This run uses the ASAP7 PDK with modified .lib files. The gates' delay, capacitance and power values were changed, so the results differ from those of the original ASAP7. The other PDK files (.lef, .gds, wire RC) are unchanged.

### src/rtl/ssd_pkg.sv
`default_nettype none
// ============================================================================
//  Module      : ssd_pkg
//  Description : Shared seven-segment display types and constants.
//                seg_t bit order is {a,b,c,d,e,f,g}, so bit 6 = a and bit 0 = g.
//                Segment patterns here are active-high (1 = segment lit).
//  Revision    : 1.0 - initial release
// ============================================================================
package ssd_pkg;

    typedef logic [6:0] seg_t;

    // Bit positions of each segment inside seg_t.
    localparam int SEG_A = 6;
    localparam int SEG_B = 5;
    localparam int SEG_C = 4;
    localparam int SEG_D = 3;
    localparam int SEG_E = 2;
    localparam int SEG_F = 1;
    localparam int SEG_G = 0;

    // All segments dark (active-high sense).
    localparam seg_t SEG_BLANK = 7'h00;

    // Hex font 0-9, A, b, C, d, E, F (active-high).
    localparam seg_t HEX_FONT [16] = '{
        7'h7E, 7'h30, 7'h6D, 7'h79, 7'h33, 7'h5B, 7'h5F, 7'h70,
        7'h7F, 7'h7B, 7'h77, 7'h1F, 7'h4E, 7'h3D, 7'h4F, 7'h47
    };

endpackage
`default_nettype wire

### src/rtl/ssd_hex_font.sv
`default_nettype none
// ============================================================================
//  Module      : ssd_hex_font
//  Description : Combinational hex-to-seven-segment decoder, active-high out.
//  Ports       : i_hex  [3:0] - hex digit value
//                o_seg  seg_t - segments {a,b,c,d,e,f,g}, 1 = lit
//  Revision    : 1.0 - initial release
// ============================================================================
module ssd_hex_font
    import ssd_pkg::*;
(
    input  logic [3:0] i_hex,
    output seg_t       o_seg
);

    always_comb begin
        o_seg = HEX_FONT[i_hex];
    end

endmodule
`default_nettype wire

### src/rtl/ssd_mux_ctrl.sv
`default_nettype none
// ============================================================================
//  Module      : ssd_mux_ctrl
//  Description : Time-multiplexed seven-segment controller with per-digit dp,
//                blanking, leading-zero blanking, PWM brightness, selectable
//                output polarity and a double-buffered (tear-free) load.
//  Ports       : clk, rst_i (async, active-high)
//                data_i/dp_i/blank_i/lzb_en_i - frame content, captured on load_i
//                bright_i  - live brightness, duty = bright_i / 2^PWM_W
//                pending_o - shadow buffer waiting for the next frame wrap
//                frame_o   - one-cycle pulse when the digit index wraps to 0
//                anode_o/seg_o/dp_o - registered display pin drives
//  Revision    : 1.0 - initial release
// ============================================================================
module ssd_mux_ctrl
    import ssd_pkg::*;
#(
    parameter int NUM_DIGITS       = 8,
    parameter int REFRESH_DIV      = 100000,
    parameter int PWM_W            = 4,
    parameter int ANODE_ACTIVE_LOW = 1,
    parameter int SEG_ACTIVE_LOW   = 1
) (
    input  logic                    clk,
    input  logic                    rst_i,
    input  logic [4*NUM_DIGITS-1:0] data_i,
    input  logic [NUM_DIGITS-1:0]   dp_i,
    input  logic [NUM_DIGITS-1:0]   blank_i,
    input  logic                    lzb_en_i,
    input  logic [PWM_W-1:0]        bright_i,
    input  logic                    load_i,
    output logic                    pending_o,
    output logic                    frame_o,
    output logic [NUM_DIGITS-1:0]   anode_o,
    output seg_t                    seg_o,
    output logic                    dp_o
);

    localparam int SLOT_W = $clog2(REFRESH_DIV);
    localparam int DIG_W  = (NUM_DIGITS > 1) ? $clog2(NUM_DIGITS) : 1;

    localparam logic [SLOT_W-1:0]     c_slot_last = SLOT_W'(REFRESH_DIV - 1);
    localparam logic [DIG_W-1:0]      c_dig_last  = DIG_W'(NUM_DIGITS - 1);
    // XOR masks that turn active-high drives into pin polarity; also the idle value.
    localparam logic [NUM_DIGITS-1:0] c_anode_inv = {NUM_DIGITS{(ANODE_ACTIVE_LOW != 0)}};
    localparam seg_t                  c_seg_inv   = {7{(SEG_ACTIVE_LOW != 0)}};
    localparam logic                  c_dp_inv    = (SEG_ACTIVE_LOW != 0);

    // Counters
    logic [SLOT_W-1:0] r_slot;
    logic [DIG_W-1:0]  r_digit;
    logic [PWM_W-1:0]  r_pwm;

    // Shadow (load side) and active (display side) buffers
    logic [4*NUM_DIGITS-1:0] r_sh_data,  r_act_data;
    logic [NUM_DIGITS-1:0]   r_sh_dp,    r_act_dp;
    logic [NUM_DIGITS-1:0]   r_sh_blank, r_act_blank;
    logic                    r_sh_lzb,   r_act_lzb;
    logic                    r_pending;
    logic                    r_frame;

    // Output registers
    logic [NUM_DIGITS-1:0] r_anode;
    seg_t                  r_seg;
    logic                  r_dp;

    logic                  w_slot_wrap;
    logic                  w_frame_wrap;
    logic [NUM_DIGITS-1:0] w_sel;
    logic [NUM_DIGITS-1:0] w_lzb;
    logic                  w_zero_above;
    logic [3:0]            w_nibble;
    seg_t                  w_font;
    logic                  w_lit;
    logic                  w_lead;
    logic                  w_dp_cur;
    logic                  w_show;
    logic [NUM_DIGITS-1:0] w_anode_hi;
    seg_t                  w_seg_hi;
    logic                  w_dp_hi;

    assign w_slot_wrap  = (r_slot == c_slot_last);
    assign w_frame_wrap = w_slot_wrap && (r_digit == c_dig_last);

    // ------------------------------------------------------------------
    // Slot / digit / PWM counters
    // ------------------------------------------------------------------
    always_ff @(posedge clk or posedge rst_i) begin
        if (rst_i) begin
            r_slot  <= '0;
            r_digit <= '0;
            r_pwm   <= '0;
            r_frame <= 1'b0;
        end else begin
            r_pwm   <= r_pwm + 1'b1;
            r_frame <= w_frame_wrap;
            if (w_slot_wrap) begin
                r_slot  <= '0;
                r_digit <= (r_digit == c_dig_last) ? '0 : r_digit + 1'b1;
            end else begin
                r_slot  <= r_slot + 1'b1;
            end
        end
    end

    // ------------------------------------------------------------------
    // Double buffer: the shadow copy only reaches the display at a frame
    // wrap. A load on the wrap edge itself goes into the shadow while the
    // older shadow is applied, so pending stays set for one more frame.
    // ------------------------------------------------------------------
    always_ff @(posedge clk or posedge rst_i) begin
        if (rst_i) begin
            r_sh_data   <= '0;
            r_sh_dp     <= '0;
            r_sh_blank  <= '0;
            r_sh_lzb    <= 1'b0;
            r_act_data  <= '0;
            r_act_dp    <= '0;
            r_act_blank <= '0;
            r_act_lzb   <= 1'b0;
            r_pending   <= 1'b0;
        end else begin
            if (w_frame_wrap && r_pending) begin
                r_act_data  <= r_sh_data;
                r_act_dp    <= r_sh_dp;
                r_act_blank <= r_sh_blank;
                r_act_lzb   <= r_sh_lzb;
            end
            if (load_i) begin
                r_sh_data  <= data_i;
                r_sh_dp    <= dp_i;
                r_sh_blank <= blank_i;
                r_sh_lzb   <= lzb_en_i;
                r_pending  <= 1'b1;
            end else if (w_frame_wrap) begin
                r_pending  <= 1'b0;
            end
        end
    end

    // ------------------------------------------------------------------
    // Leading-zero map: digit k (k >= 1) is a leading zero when it and all
    // digits above it are zero. Digit 0 is never suppressed.
    // ------------------------------------------------------------------
    always_comb begin
        w_zero_above = 1'b1;
        w_lzb        = '0;
        for (int k = NUM_DIGITS - 1; k >= 1; k--) begin
            w_zero_above = w_zero_above && (r_act_data[4*k +: 4] == 4'h0);
            w_lzb[k]     = r_act_lzb && w_zero_above;
        end
    end

    always_comb begin
        w_sel = '0;
        for (int k = 0; k < NUM_DIGITS; k++) begin
            w_sel[k] = (r_digit == DIG_W'(k));
        end
    end

    assign w_nibble = r_act_data[{r_digit, 2'b00} +: 4];

    ssd_hex_font u_font (
        .i_hex (w_nibble),
        .o_seg (w_font)
    );

    // A leading-zero digit keeps its anode only to show a set dp; its
    // segments stay dark. A blanked digit or a PWM-off phase is fully dark.
    assign w_lit      = (r_pwm < bright_i);
    assign w_lead     = w_lzb[r_digit];
    assign w_dp_cur   = r_act_dp[r_digit];
    assign w_show     = w_lit && !r_act_blank[r_digit] && (!w_lead || w_dp_cur);
    assign w_anode_hi = w_show ? w_sel : '0;
    assign w_seg_hi   = (w_show && !w_lead) ? w_font : SEG_BLANK;
    assign w_dp_hi    = w_show && w_dp_cur;

    always_ff @(posedge clk or posedge rst_i) begin
        if (rst_i) begin
            r_anode <= c_anode_inv;
            r_seg   <= c_seg_inv;
            r_dp    <= c_dp_inv;
        end else begin
            r_anode <= w_anode_hi ^ c_anode_inv;
            r_seg   <= w_seg_hi ^ c_seg_inv;
            r_dp    <= w_dp_hi ^ c_dp_inv;
        end
    end

    assign anode_o   = r_anode;
    assign seg_o     = r_seg;
    assign dp_o      = r_dp;
    assign pending_o = r_pending;
    assign frame_o   = r_frame;

endmodule
`default_nettype wire

### config.mk
export PLATFORM = asap7
export DESIGN_NAME = ssd_mux_ctrl
export DESIGN_NICKNAME = d
export VERILOG_FILES = /design/src/rtl/ssd_pkg.sv /design/src/rtl/ssd_hex_font.sv /design/src/rtl/ssd_mux_ctrl.sv
export SDC_FILE = /design/constraint.sdc
export NUM_CORES = 1
export LEC_CHECK = 0
export BUFFER_PORTS_ARGS = -buffer_cell BUFx2_ASAP7_75t_R
export CORE_MARGIN = 2
export CORE_UTILIZATION = 35
export CORNER = WC
export CTS_CLUSTER_DIAMETER = 10
export DETAILED_ROUTE_END_ITERATION = 6
export SLEW_MARGIN = 20
export SYNTH_ARGS = -nofsm -noshare
export SYNTH_HDL_FRONTEND = slang
export SYNTH_SLANG_ARGS = --single-unit
export WC_NLDM_LIB_FILES = /design/modified/asap7sc7p5t_AO_RVT_SS_nldm_211120.lib /design/modified/asap7sc7p5t_INVBUF_RVT_SS_nldm_220122.lib /design/modified/asap7sc7p5t_OA_RVT_SS_nldm_211120.lib /design/modified/asap7sc7p5t_SIMPLE_RVT_SS_nldm_211120.lib /design/modified/asap7sc7p5t_SEQ_RVT_SS_nldm_220123.lib
### constraint.sdc
# times in ps, capacitances in fF
create_clock -name clk -period 1446 [get_ports clk]
set_input_delay 144.6 -clock clk [delete_from_list [all_inputs] [get_ports clk]]
set_output_delay 144.6 -clock clk [all_outputs]
set_load 0.5 [all_outputs]
### asap7_excerpts/config.mk
# Excerpt of asap7/config.mk
# The design's config.mk overrides what is set with ?=.
export DONT_USE_CELLS          = *x1p*_ASAP7* *xp*_ASAP7*
export DONT_USE_CELLS          += SDF* ICG*
export MIN_ROUTING_LAYER       ?= M2
export MIN_CLK_ROUTING_LAYER   ?= M4
export MAX_ROUTING_LAYER       ?= M7
### asap7_excerpts/tech.lef
# Excerpt of asap7/lef/asap7_tech_1x_201209.lef
LAYER M2
  TYPE ROUTING ;
  DIRECTION HORIZONTAL ;
  WIDTH 0.018 ;
  PITCH 0.045 0.036 ;
END M2
LAYER M3
  TYPE ROUTING ;
  DIRECTION VERTICAL ;
  PITCH 0.036 ;
  WIDTH 0.018 ;
END M3
LAYER M4
  TYPE ROUTING ;
  DIRECTION HORIZONTAL ;
  PITCH 0.048 ;
  WIDTH 0.024 ;
END M4
LAYER M5
  TYPE ROUTING ;
  DIRECTION VERTICAL ;
  PITCH 0.048 ;
  WIDTH 0.024 ;
END M5
LAYER M6
  TYPE ROUTING ;
  DIRECTION HORIZONTAL ;
  PITCH 0.064 ;
  WIDTH 0.032 ;
END M6
LAYER M7
  TYPE ROUTING ;
  DIRECTION VERTICAL ;
  PITCH 0.064 ;
  WIDTH 0.032 ;
  TYPE ROUTING ;
  DIRECTION VERTICAL ;
END M7
# Excerpt of asap7/lef/asap7sc7p5t_28_R_1x_220121a.lef
SITE asap7sc7p5t
  CLASS CORE ;
  SIZE 0.054 BY 0.270 ;
END asap7sc7p5t
### asap7_excerpts/setRC.tcl
# Excerpt of asap7/setRC.tcl
# Resistance in kohm and capacitance in fF, per um of wire. Final timing uses extracted values instead.
set_layer_rc -layer M2 -resistance 4.62311E-02 -capacitance 1.84542E-01
set_layer_rc -layer M3 -resistance 3.63251E-02 -capacitance 1.53955E-01
set_layer_rc -layer M4 -resistance 2.03083E-02 -capacitance 1.89434E-01
set_layer_rc -layer M5 -resistance 1.93005E-02 -capacitance 1.71593E-01
set_layer_rc -layer M6 -resistance 1.18619E-02 -capacitance 1.76146E-01
set_layer_rc -layer M7 -resistance 1.25311E-02 -capacitance 1.47030E-01
set_wire_rc -signal -resistance 3.23151E-02 -capacitance 1.73323E-01
set_wire_rc -clock -resistance 5.13971E-02 -capacitance 1.44549E-01
### asap7_excerpts/modified/cells.lib
/* Modified .lib (not the original ASAP7 values) */
/* An excerpt, not the whole library; the values are the modified ones that the flow read. Cells:
   for some kinds of gate, the type with the most total area after synthesis of run 1. It also
   covers part of the worst setup path after synthesis of run 1. Delay tables are given for some
   arcs of that path, cut to the rows and columns near its slews and loads. Of an arc's conditions,
   only those that set its delay on the path are kept. The other tables are samples, cut to their
   first index points. Units and nominal conditions, the same in each file, are given once.
   Everything else is left out. */
/* /design/modified/asap7sc7p5t_AO_RVT_SS_nldm_211120.lib (modified) */
library (asap7sc7p5t_AO_RVT_SS_nldm_211120) {
  delay_model : table_lookup;
  capacitive_load_unit (1,ff);
  leakage_power_unit : "1pW";
  time_unit : "1ps";
  voltage_unit : "1V";
  input_threshold_pct_fall : 50;
  input_threshold_pct_rise : 50;
  nom_voltage : 0.63;
  output_threshold_pct_fall : 50;
  output_threshold_pct_rise : 50;
  slew_lower_threshold_pct_fall : 10;
  slew_lower_threshold_pct_rise : 10;
  slew_upper_threshold_pct_fall : 90;
  slew_upper_threshold_pct_rise : 90;
  lu_table_template (delay_template_7x7_x1) {
    variable_1 : input_net_transition;
    variable_2 : total_output_net_capacitance;
  }
  cell (AOI21x1_ASAP7_75t_R) {
    area : 0.11664;
    leakage_power () {
      value : 4214.43;
    }
    pin (Y) {
      direction : output;
      function : "(!A1 * !B) + (!A2 * !B)";
      timing () {
        related_pin : "A1";
        timing_sense : negative_unate;
        timing_type : combinational;
        cell_rise (delay_template_7x7_x1) {
          index_1 ("5, 10");
          index_2 ("0.36, 0.72");
          values ( \
            "13.6103, 16.3881", \
            "14.9537, 17.7517" \
          );
        }
      }
    }
    pin (A1) {
      direction : input;
      capacitance : 0.730909;
    }
    pin (A2) {
      direction : input;
      capacitance : 0.6286;
    }
    pin (B) {
      direction : input;
      capacitance : 0.757108;
    }
  }
}
/* /design/modified/asap7sc7p5t_INVBUF_RVT_SS_nldm_220122.lib (modified) */
library (asap7sc7p5t_INVBUF_RVT_SS_nldm_211120) {
  lu_table_template (delay_template_7x7_x1) {
    variable_1 : input_net_transition;
    variable_2 : total_output_net_capacitance;
  }
  cell (BUFx2_ASAP7_75t_R) {
    area : 0.0729;
    leakage_power () {
      value : 3828.38;
    }
    pin (Y) {
      direction : output;
      function : "A";
      timing () {
        related_pin : "A";
        timing_sense : positive_unate;
        timing_type : combinational;
        cell_rise (delay_template_7x7_x1) {
          index_1 ("5, 10");
          index_2 ("1.44, 2.88, 5.76");
          values ( \
            "32.2174, 39.2103, 51.9623", \
            "34.7215, 41.7458, 54.3666" \
          );
        }
      }
    }
    pin (A) {
      direction : input;
      capacitance : 0.48624;
    }
  }
  cell (INVx1_ASAP7_75t_R) {
    area : 0.04374;
    leakage_power () {
      value : 1060.74;
    }
    pin (Y) {
      direction : output;
      function : "!A";
      timing () {
        related_pin : "A";
        timing_sense : negative_unate;
        timing_type : combinational;
        cell_rise (delay_template_7x7_x1) {
          index_1 ("5, 10, 20");
          index_2 ("0.72, 1.44, 2.88");
          values ( \
            "8.2469, 12.1373, 19.8193", \
            "9.71556, 13.6328, 21.3236", \
            "12.6243, 16.6239, 24.3319" \
          );
        }
      }
    }
    pin (A) {
      direction : input;
      capacitance : 0.4688;
    }
  }
}
/* /design/modified/asap7sc7p5t_OA_RVT_SS_nldm_211120.lib (modified) */
library (asap7sc7p5t_OA_RVT_SS_nldm_211120) {
  lu_table_template (delay_template_7x7_x1) {
    variable_1 : input_net_transition;
    variable_2 : total_output_net_capacitance;
  }
  power_lut_template (power_template_7x7_x1) {
    variable_1 : input_transition_time;
    variable_2 : total_output_net_capacitance;
  }
  cell (OA21x2_ASAP7_75t_R) {
    area : 0.10206;
    leakage_power () {
      value : 5615.28;
    }
    pin (Y) {
      direction : output;
      function : "(A1 * B) + (A2 * B)";
      internal_power () {
        related_pin : "B";
        when : "(!A1 * A2)";
        rise_power (power_template_7x7_x1) {
          index_1 ("5, 10");
          index_2 ("1.44, 2.88, 5.76");
          values ( \
            "0.133524, 0.13939, 0.144855", \
            "0.131656, 0.137315, 0.142874" \
          );
        }
      }
    }
    pin (A1) {
      direction : input;
      capacitance : 0.523265;
    }
    pin (A2) {
      direction : input;
      capacitance : 0.553782;
    }
    pin (B) {
      direction : input;
      capacitance : 0.54224;
    }
  }
  cell (OAI21x1_ASAP7_75t_R) {
    area : 0.11664;
    pin (Y) {
      direction : output;
      function : "(!A1 * !A2) + (!B)";
      timing () {
        related_pin : "B";
        timing_sense : negative_unate;
        timing_type : combinational;
        when : "(!A1 * A2)";
        cell_rise (delay_template_7x7_x1) {
          index_1 ("20, 40");
          index_2 ("0.72, 1.44");
          values ( \
            "18.5091, 22.6989", \
            "24.4326, 30.2843" \
          );
        }
      }
    }
    pin (A1) {
      direction : input;
      capacitance : 1.0488;
    }
    pin (A2) {
      direction : input;
      capacitance : 0.891854;
    }
    pin (B) {
      direction : input;
      capacitance : 1.19091;
    }
  }
}
/* /design/modified/asap7sc7p5t_SIMPLE_RVT_SS_nldm_211120.lib (modified) */
library (asap7sc7p5t_SIMPLE_RVT_SS_nldm_211120) {
  lu_table_template (delay_template_7x7_x1) {
    variable_1 : input_net_transition;
    variable_2 : total_output_net_capacitance;
  }
  power_lut_template (power_template_7x7_x1) {
    variable_1 : input_transition_time;
    variable_2 : total_output_net_capacitance;
  }
  cell (AND2x2_ASAP7_75t_R) {
    area : 0.08748;
    leakage_power () {
      value : 3771.63;
    }
    pin (Y) {
      direction : output;
      function : "(A * B)";
      timing () {
        related_pin : "A";
        timing_sense : positive_unate;
        timing_type : combinational;
        cell_rise (delay_template_7x7_x1) {
          index_1 ("5, 10, 20");
          index_2 ("1.44, 2.88");
          values ( \
            "35.4145, 42.5155", \
            "37.1991, 44.2966", \
            "40.4776, 47.553" \
          );
        }
      }
      internal_power () {
        related_pin : "B";
        rise_power (power_template_7x7_x1) {
          index_1 ("5, 10");
          index_2 ("1.44, 2.88");
          values ( \
            "0.0805318, 0.0840408", \
            "0.079547, 0.0828234" \
          );
        }
      }
    }
    pin (A) {
      direction : input;
      capacitance : 0.335622;
    }
    pin (B) {
      direction : input;
      capacitance : 0.367791;
    }
  }
  cell (MAJx2_ASAP7_75t_R) {
    area : 0.13122;
    leakage_power () {
      value : 5784.9;
    }
    pin (Y) {
      direction : output;
      function : "(A * B) + (A * C) + (B * C)";
      timing () {
        related_pin : "A";
        timing_sense : positive_unate;
        timing_type : combinational;
        cell_rise (delay_template_7x7_x1) {
          index_1 ("5, 10");
          index_2 ("1.44, 2.88, 5.76");
          values ( \
            "31.3929, 37.2235, 47.3204", \
            "32.903, 38.7174, 48.8266" \
          );
        }
      }
    }
    pin (A) {
      direction : input;
      capacitance : 0.394675;
    }
    pin (B) {
      direction : input;
      capacitance : 0.742823;
    }
    pin (C) {
      direction : input;
      capacitance : 0.626661;
    }
  }
  cell (NAND2x1_ASAP7_75t_R) {
    area : 0.08748;
    leakage_power () {
      value : 2131.59;
    }
    pin (Y) {
      direction : output;
      function : "(!A) + (!B)";
      timing () {
        related_pin : "A";
        timing_sense : negative_unate;
        timing_type : combinational;
        cell_rise (delay_template_7x7_x1) {
          index_1 ("5, 10");
          index_2 ("0.72, 1.44");
          values ( \
            "21.8895, 28.8303", \
            "24.2939, 31.2943" \
          );
        }
      }
    }
    pin (A) {
      direction : input;
      capacitance : 0.971144;
    }
    pin (B) {
      direction : input;
      capacitance : 0.970666;
    }
  }
  cell (NOR2x1_ASAP7_75t_R) {
    area : 0.08748;
    leakage_power () {
      value : 1677.14;
    }
    pin (Y) {
      direction : output;
      function : "(!A * !B)";
      timing () {
        related_pin : "A";
        timing_sense : negative_unate;
        timing_type : combinational;
        cell_rise (delay_template_7x7_x1) {
          index_1 ("5, 10, 20");
          index_2 ("0.72, 1.44, 2.88");
          values ( \
            "14.6419, 19.5245, 29.1832", \
            "16.3556, 21.2745, 30.9728", \
            "19.3223, 24.2779, 34.0352" \
          );
        }
      }
    }
    pin (A) {
      direction : input;
      capacitance : 0.752164;
    }
    pin (B) {
      direction : input;
      capacitance : 0.764523;
    }
  }
  cell (OR2x2_ASAP7_75t_R) {
    area : 0.08748;
    pin (Y) {
      direction : output;
      function : "(A) + (B)";
      timing () {
        related_pin : "B";
        timing_sense : positive_unate;
        timing_type : combinational;
        cell_fall (delay_template_7x7_x1) {
          index_1 ("20, 40, 80");
          index_2 ("1.44, 2.88");
          values ( \
            "55.8647, 63.402", \
            "64.8521, 72.3299", \
            "79.1012, 86.9136" \
          );
        }
      }
    }
    pin (A) {
      direction : input;
      capacitance : 0.383158;
    }
    pin (B) {
      direction : input;
      capacitance : 0.394325;
    }
  }
  cell (OR3x1_ASAP7_75t_R) {
    area : 0.08748;
    leakage_power () {
      value : 1502.17;
    }
    pin (Y) {
      direction : output;
      function : "(A) + (B) + (C)";
    }
    pin (A) {
      direction : input;
      capacitance : 0.444835;
    }
    pin (B) {
      direction : input;
      capacitance : 0.413831;
    }
    pin (C) {
      direction : input;
      capacitance : 0.414253;
    }
  }
  cell (OR4x1_ASAP7_75t_R) {
    area : 0.10206;
    pin (Y) {
      direction : output;
      function : "(A) + (B) + (C) + (D)";
      timing () {
        related_pin : "D";
        timing_sense : positive_unate;
        timing_type : combinational;
        cell_fall (delay_template_7x7_x1) {
          index_1 ("40, 80");
          index_2 ("0.72, 1.44");
          values ( \
            "90.5642, 99.6726", \
            "98.4584, 107.683" \
          );
        }
      }
    }
    pin (A) {
      direction : input;
      capacitance : 0.44873;
    }
    pin (B) {
      direction : input;
      capacitance : 0.413003;
    }
    pin (C) {
      direction : input;
      capacitance : 0.409741;
    }
    pin (D) {
      direction : input;
      capacitance : 0.425206;
    }
  }
  cell (OR5x1_ASAP7_75t_R) {
    area : 0.11664;
    pin (Y) {
      direction : output;
      function : "(A) + (B) + (C) + (D) + (E)";
      timing () {
        related_pin : "A";
        timing_sense : positive_unate;
        timing_type : combinational;
        cell_fall (delay_template_7x7_x1) {
          index_1 ("80, 160");
          index_2 ("0.72, 1.44, 2.88");
          values ( \
            "107.633, 117.838, 133.957", \
            "127.942, 138.256, 154.767" \
          );
        }
      }
      timing () {
        related_pin : "E";
        timing_sense : positive_unate;
        timing_type : combinational;
        cell_fall (delay_template_7x7_x1) {
          index_1 ("40, 80");
          index_2 ("2.88, 5.76, 11.52");
          values ( \
            "136.915, 162.906, 207.454", \
            "144.264, 170.303, 214.906" \
          );
        }
      }
    }
    pin (A) {
      direction : input;
      capacitance : 0.391277;
    }
    pin (B) {
      direction : input;
      capacitance : 0.352139;
    }
    pin (C) {
      direction : input;
      capacitance : 0.350887;
    }
    pin (D) {
      direction : input;
      capacitance : 0.351924;
    }
    pin (E) {
      direction : input;
      capacitance : 0.382053;
    }
  }
  cell (TIEHIx1_ASAP7_75t_R) {
    area : 0.04374;
    leakage_power () {
      value : 1.45579;
    }
    pin (H) {
      direction : output;
      function : "1";
    }
  }
  cell (XOR2x2_ASAP7_75t_R) {
    area : 0.16038;
    leakage_power () {
      value : 6714.72;
    }
    pin (Y) {
      direction : output;
      function : "(A * !B) + (!A * B)";
      timing () {
        related_pin : "A";
        timing_sense : positive_unate;
        timing_type : combinational;
        when : "!B";
        cell_rise (delay_template_7x7_x1) {
          index_1 ("5, 10, 20");
          index_2 ("1.44, 2.88");
          values ( \
            "40.4958, 47.9808", \
            "42.2814, 49.7504", \
            "45.3574, 52.8261" \
          );
        }
      }
    }
    pin (A) {
      direction : input;
      capacitance : 0.745584;
    }
    pin (B) {
      direction : input;
      capacitance : 0.793017;
    }
  }
}
/* /design/modified/asap7sc7p5t_SEQ_RVT_SS_nldm_220123.lib (modified) */
library (asap7sc7p5t_SEQ_RVT_SS_nldm_220123) {
  lu_table_template (delay_template_7x7) {
    variable_1 : input_net_transition;
    variable_2 : total_output_net_capacitance;
  }
  power_lut_template (passive_power_template_7x1) {
    variable_1 : input_transition_time;
  }
  cell (DFFASRHQNx1_ASAP7_75t_R) {
    area : 0.37908;
    leakage_power () {
      value : 5325.84;
    }
    pin (QN) {
      direction : output;
      function : "IQN";
      timing () {
        related_pin : "CLK";
        timing_sense : non_unate;
        timing_type : rising_edge;
        cell_fall (delay_template_7x7) {
          index_1 ("5, 10");
          index_2 ("1.44, 2.88, 5.76");
          values ( \
            "136.342, 157.919, 189.155", \
            "139.158, 160.74, 191.955" \
          );
        }
      }
    }
    pin (CLK) {
      direction : input;
      capacitance : 0.451341;
      internal_power () {
        when : "(!D * !RESETN * !SETN * !QN)";
        rise_power (passive_power_template_7x1) {
          index_1 ("5, 10");
          values ( \
            "0.114625, 0.113776" \
          );
        }
      }
    }
    pin (D) {
      direction : input;
      capacitance : 0.548923;
    }
    pin (RESETN) {
      direction : input;
      capacitance : 0.732186;
    }
    pin (SETN) {
      direction : input;
      capacitance : 1.06747;
    }
    ff (IQN,IQNN) {
      clear : "!SETN";
      clocked_on : "CLK";
      next_state : "!D";
      preset : "!RESETN";
    }
  }
}
# results with the modified .lib
-- The excerpt's cells in the synthesized netlist of run 1
- instances and area (cell type ; number ; area of all instances (um2)):
    DFFASRHQNx1 ; 140 ; 53.071
    AND2x2 ; 74 ; 6.474
    OA21x2 ; 57 ; 5.817
    AOI21x1 ; 48 ; 5.599
    NAND2x1 ; 63 ; 5.511
    BUFx2 ; 52 ; 3.791
    OR3x1 ; 20 ; 1.750
    INVx1 ; 33 ; 1.443
    XOR2x2 ; 9 ; 1.443
    OAI21x1 ; 12 ; 1.400
    OR2x2 ; 7 ; 0.612
    OR4x1 ; 6 ; 0.612
    NOR2x1 ; 6 ; 0.525
    MAJx2 ; 3 ; 0.394
    OR5x1 ; 2 ; 0.233
    TIEHIx1 ; 1 ; 0.044
    types not in the excerpt (12) ; 79 ; 8.631
    all cells ; 612 ; 97.351

-- Slew, load and delay along the worst setup path after synthesis of run 1
No wires, ideal clock.
- kind: reg-to-reg
- clock arrival at the launching flip-flop: 0.0 ps
- arc by arc (cell type ; timing arc ; edge in and out ; slew at the input (ps) ; output load (fF) ; cell delay (ps)):
    DFFASRHQNx1 ; CLK to QN ; rise to fall ; 0.0 ; 3.16 ; 158.1
    OR5x1 ; A to Y ; fall to fall ; 95.4 ; 2.33 ; 131.7
    OR3x1 ; C to Y ; fall to fall ; 63.8 ; 2.07 ; 90.9
    OR5x1 ; E to Y ; fall to fall ; 49.0 ; 2.89 ; 138.7
    OR4x1 ; D to Y ; fall to fall ; 71.8 ; 1.18 ; 102.7
    OR2x2 ; B to Y ; fall to fall ; 41.7 ; 1.93 ; 68.0
    OR3x1 ; C to Y ; fall to fall ; 30.9 ; 1.19 ; 74.7
    OAI21x1 ; B to Y ; fall to rise ; 36.6 ; 0.55 ; 22.1
- arrival: 787.0 ps
- data required time: 1380.9 ps
- path slack: 593.8 ps

# results with the modified .lib
==> impl_metrics.toml, run 1 <==
[status]
run_status = "complete, no violations"

[clock_network]
cts_buffer_depth = 2
cts_tree = "done"
post_cts.repair.setup_buffers = 0
cts-root-buf = "BUFx4"
worstSkewPairLatency_ps = 169
clk_pin_slew_ps = 32
post_cts.resized_instances = 0
htree_levels = 4
hold_buffers = 1
clock-sinks = 140
cts_buffers = 17

[routing]
m4_length_um = 121
via_per_inst = 6.28
drtPass1Iterations = 4
drt-wirelength-per-cell_um = 1.88
post-route-drc-count = 0
m3_length_um = 809
ant_nets = 0
drtIter0Drc = 242
drt-total-wl_um = 1760
wl_m2_um = 744
vias = 5887

[power]
sw_frac_of_total_pct = 39.4
combPwrFrac_pct = 12.1
power.switching_uw = 45.0
power_frac_seq_pct = 32.6
finalPower_uw = 114
p_clk_share_pct = 55.3
power_density_mw_per_mm2 = 990
intPower_uw = 66.6
ir_worst_vdd_mv = 0.491
p_leak_uw = 2.40

[critical_path]
crit_fanout = 5
crit_start = "r_slot[0]"
critPathMaxStageDelay_ps = 181
critical-path-top-delay-family = "simple AND/OR/NAND/NOR gates"
cp.arrival_ps = 1001
regToRegStartpoint = "r_slot[0]"
rr_endpoint = "r_slot[16]"
cp.buffers_inverters = 0
end_kind = "flip-flop"
critical_path_class = "flip-flop to flip-flop"
crit_slowest_cell = "DFFASRHQNx1"
reg2reg_slack_ps = 555
cp_cell_sequence = "OR5x1 > OR3x1 > OR5x1 > OR4x1 > OR2x2 > OR3x1 > OAI21x1"
r2r.worst_path.cells = 7
worst_setup_path_start_kind = "flip-flop"
required_ps = 1555

[worst_hold_path]
worstHoldPathCells = 2
hold_path_class = "input pin to flip-flop"
worstHoldStart = "load_i"
whs_endpoint = "pending_o"

[logic_synthesis]
synthDistinctLibCells = 28
yosysWarnings = 1
seq_area_frac_synth_pct = 54.5
async_reset_ff_share_pct = 100
synth-main-ff-cell = "DFFASRHQNx1"
syn_avg_cell_area_sq_um = 0.159
syn_inst = 612
syn-cell-area_sq_um = 97.4
ys_ff_latch = 140

[sta]
max_freq_ghz = 1.12
postLayoutSetupSlackWorst_ps = 555
drv_slew = 0
worst_pin_slew_ps = 232
holdWs_ps = 14.8
finalCritPeriodShare_pct = 61.6
final-setup-viol-count = 0
max_slew_margin_pct = 27.5
clock_skew_ps = 12.2
rsz0062_at_grt = "false"
hold_violations = 0
totalNegativeSetupSlack_ps = 0
finalCriticalPeriod_ps = 891

[run]
max_cap_violations = 0

[global_route]
grt_pass1_wl_um = 2860
first_global_vias = 5513
grt_max_degree = 66
gr-usage-all-layers_pct = 5.09
overflow = 0

[finish]
drive_gt1_share_pct = 34.1
num_antenna_cells = 0
area_growth_pct = 18.3
fin_nets = 860
final_util_pct = 42.2
layout.cells.most_common_list = "DFFASRHQNx1, TIEHIx1, AND2x2, BUFx2, NAND2x1"

[floorplan]
num_rows = 61
start_util_pct = 35.7
core-area_sq_um = 273
dieHeight_um = 20.7
die-area_sq_um = 428
io-pin-count = 74
die_width_um = 20.7

[placed_design]
pre_cts_ws_ps = 565
hpwlAfterDp_um = 1300
gp_congestion = 0.546
io_buffer_count = 73
[area by class of cell]
class                           count  area, sq um
Fill cell                        1343          158
Clock inverter                     14         1.39
Sequential cell                   140         53.1
Clock buffer                       17         3.37
Tie cell                          140         6.12
Multi-Input combinational cell    386         39.0
Inverter                           33         1.53
Tap cell                          122         3.56
Timing Repair Buffer               86         7.12
[per-layer routing]
layer | track usage (%) | vias up | share of wire (%)
M1 | - | 2291 | -
M2 | 11.9 | 3326 | 42
M3 | 9.08 | 212 | 46
M4 | 2.17 | 56 | 6.9
M5 | 2.08 | 2 | 4.9
M6 | 0 | 0 | 0
M7 | 0 | - | 0
[flip-flops by register name, summed over array words and instances (netlist names), 3 cells and up]
name and count:
r_digit 3, r_sh_data 32, seg_o 7, r_sh_blank 8, r_sh_dp 8, anode_o 8
r_slot 17, r_act_blank 8, r_act_dp 8, r_pwm 4, r_act_data 32
[cells in the mapped netlist, drive strengths merged, types with 4 or more instances]
library cell,instances,area share [%]
INV,33,1.5
OR2,7,0.63
XOR2,9,1.5
AND5,5,0.60
NAND2,63,5.7
AND4,9,0.94
BUF,52,3.9
AO221,7,1.0
AOI21,48,5.8
AND3,12,1.1
OA211,6,0.72
OR4,6,0.63
DFFASRHQN,140,55
NOR2,6,0.54
OR3,20,1.8
XNOR2,4,0.66
OAI21,12,1.4
AND2,74,6.6
AO21,28,2.5
OA21,57,6.0
[cells by family (layout without fill, tap and decap cells)]
logic type | after synthesis | after routing | synth area share, %
other cells | 1 | 140 | 0.0449
flops | 140 | 140 | 54.5
compound gates | 166 | 166 | 18.8
xor+xnor | 13 | 13 | 2.14
buf+inv | 85 | 150 | 5.38
fa+ha+maj | 3 | 3 | 0.404
simple gates | 204 | 204 | 18.8
[worst max-delay path by stage]
stage | slack [ps] | depth (start not counted) | end
after global placement | 572 | 7 | r_slot[16]
after detailed placement | 565 | 7 | r_slot[16]
final | 555 | 7 | r_slot[16]
after floorplan | 430 | 1 | anode_o[0]
after CTS | 558 | 7 | r_slot[16]
after global routing | 535 | 7 | r_slot[16]
[metrics by stage]
step | std cells | instance area [sq um]
after CTS | 936 | 115
after detailed placement | 904 | 110
after global placement | 902 | 109
final | 938 | 115
after global routing | 938 | 115
after floorplan | 751 | 103
[power groups by stage]
stage | clock network (uW) | registers (uW) | logic, uW
finish | 63.1 | 37.1 | 13.8
floorplan | 0 | 37.9 | 11.2
global route | 67.7 | 37.4 | 14.8
global placement | 0 | 38.1 | 13.4
CTS | 64.5 | 37.2 | 13.6
detailed placement | 0 | 38.1 | 13.5
(Power assumes the default switching activity.)
==> run 2: changes to the inputs <==
- clock period: 1446 -> 840 ps (I/O delays scaled with it)
# results with the modified .lib
==> impl_metrics.toml, run 2 (same netlist as run 1, synthesis figures left out) <==
[clock_network]
cts_buffers = 17
clk_pin_slew_ps = 33
clock-sinks = 140
htree_levels = 4
cts_tree = "done"
post_cts.repair.setup_buffers = 0
worstSkewPairLatency_ps = 170
cts_buffer_depth = 2
cts-root-buf = "BUFx4"

[routing]
ant_nets = 0
post-route-drc-count = 0
m4_length_um = 120
drt-total-wl_um = 1820
drtIter0Drc = 160
drtPass1Iterations = 4
drt-wirelength-per-cell_um = 1.73
m3_length_um = 865
wl_m2_um = 767
vias = 6399
via_per_inst = 6.08

[sta]
rsz0062_at_grt = "false"
hold_violations = 0
clock_skew_ps = 12.8
totalNegativeSetupSlack_ps = 0
final-setup-viol-count = 0
finalCriticalPeriod_ps = 800
finalCritPeriodShare_pct = 95.3
worst_pin_slew_ps = 227
holdWs_ps = 16.8
postLayoutSetupSlackWorst_ps = 39.9
max_slew_margin_pct = 29.0
drv_slew = 0
max_freq_ghz = 1.25

[floorplan]
io-pin-count = 74
dieHeight_um = 20.7
die_width_um = 20.7
die-area_sq_um = 428
core-area_sq_um = 273
start_util_pct = 35.7
num_rows = 61

[placed_design]
place_area_sq_um = 110
pre_cts_ws_ps = 48.0
io_buffer_count = 73
dp.cells = 912
hpwlAfterDp_um = 1310
gp_congestion = 0.552

[global_route]
first_global_vias = 5934
grt_pass1_wl_um = 3020
overflow = 0
grt_max_degree = 72
gr-usage-all-layers_pct = 5.33

[critical_path]
regToRegStartpoint = "r_slot[2]"
required_ps = 951
cp.arrival_ps = 911
crit_fanout = 4
critical_path_class = "flip-flop to flip-flop"
rr_endpoint = "r_slot[16]"
r2r.worst_path.cells = 7
end_kind = "flip-flop"
reg2reg_slack_ps = 40
worst_setup_path_start_kind = "flip-flop"

[status]
run_status = "complete, no violations"

[finish]
num_antenna_cells = 0
layout.cells.most_common_list = "BUFx2, DFFASRHQNx1, TIEHIx1"
drive_gt1_share_pct = 42.3
area_growth_pct = 27.4
nFillCells = 1421
final_cells = 1052
final_common_cell = "BUFx2"
largest_registers = "r_act_data x32, r_sh_data x32, r_slot x17"
design_area_sq_um = 124
fin_nets = 973

[power]
ir_worst_vdd_mv = 0.845
power_density_mw_per_mm2 = 1650
p_leak_uw = 2.65

[worst_hold_path]
hold_path_class = "input pin to asynchronous set/reset pin"

[run]
max_cap_violations = 0
-- run 2: metrics by stage --
| step | utilization, % | total power, uW |
|---|---|---|
| 2_1_floorplan | - | 82.8 |
| 3_3_place_gp | 40.4 | 87.3 |
| 3_5_place_dp | 40.4 | 87.5 |
| 4_1_cts | 45.1 | 207 |
| 5_1_grt | 45.4 | 215 |
| 6_report | 45.4 | 205 |
-- run 2: critical path, stage by stage (launching register included) --
cell and delay, ps:
DFFASRHQNx1 163, OR5x1 121, OR3x1 89, OR5x1 104
OR4x1 98, OR2x2 70, OR3x1 73, OAI21x1 23
-- run 2: worst max path at each step --
stage | slack [ps] | from | endpoint | cells past startpoint
final | 40 | r_slot[2] | r_slot[16] | 7
after global routing | 20 | r_slot[2] | r_slot[16] | 7
after CTS | 37 | r_slot[2] | r_slot[16] | 7
after detailed placement | 48 | r_slot[2] | r_slot[16] | 7
after global placement | 54 | r_slot[2] | r_slot[16] | 7
after floorplan | -3 | r_slot[0] | r_slot[16] | 7
-- run 2: final cells by class --
cell class,instances,area (sq um),share of cell area [%]
Multi-Input combinational cell,386,39.0,31.5
Inverter,33,1.55,1.25
Clock inverter,15,1.82,1.47
Sequential cell,140,53.1,42.8
Tie cell,140,6.12,4.94
Clock buffer,17,3.37,2.72
Timing Repair Buffer,199,15.5,12.5
Tap cell,122,3.56,2.87
-- run 2: where the power goes --
group	internal [uW]	total, uW	switching (uW)
registers	59.9	63.6	3.29
clock network	47.9	114	65.7
logic	11.3	27.3	14.0
total	119	205	83.0
-- run 2: per-layer routing --
| metal | vias to the layer above | global-route usage (%) | share of wire, % |
|---|---|---|---|
| M2 | 3573 | 12.8 | 42 |
| M6 | 0 | 0 | 0 |
| M3 | 255 | 9.86 | 48 |
| M4 | 53 | 1.87 | 6.6 |
| M1 | 2518 | - | - |
| M5 | 0 | 1.70 | 3.5 |
| M7 | - | 0 | 0 |
-- run 2: what timing repair did --
action | in CTS | in global routing
endpoints found under the setup margin | 0 | 0
hold buffers | 104 | 2
endpoints found under the hold margin | 98 | 3
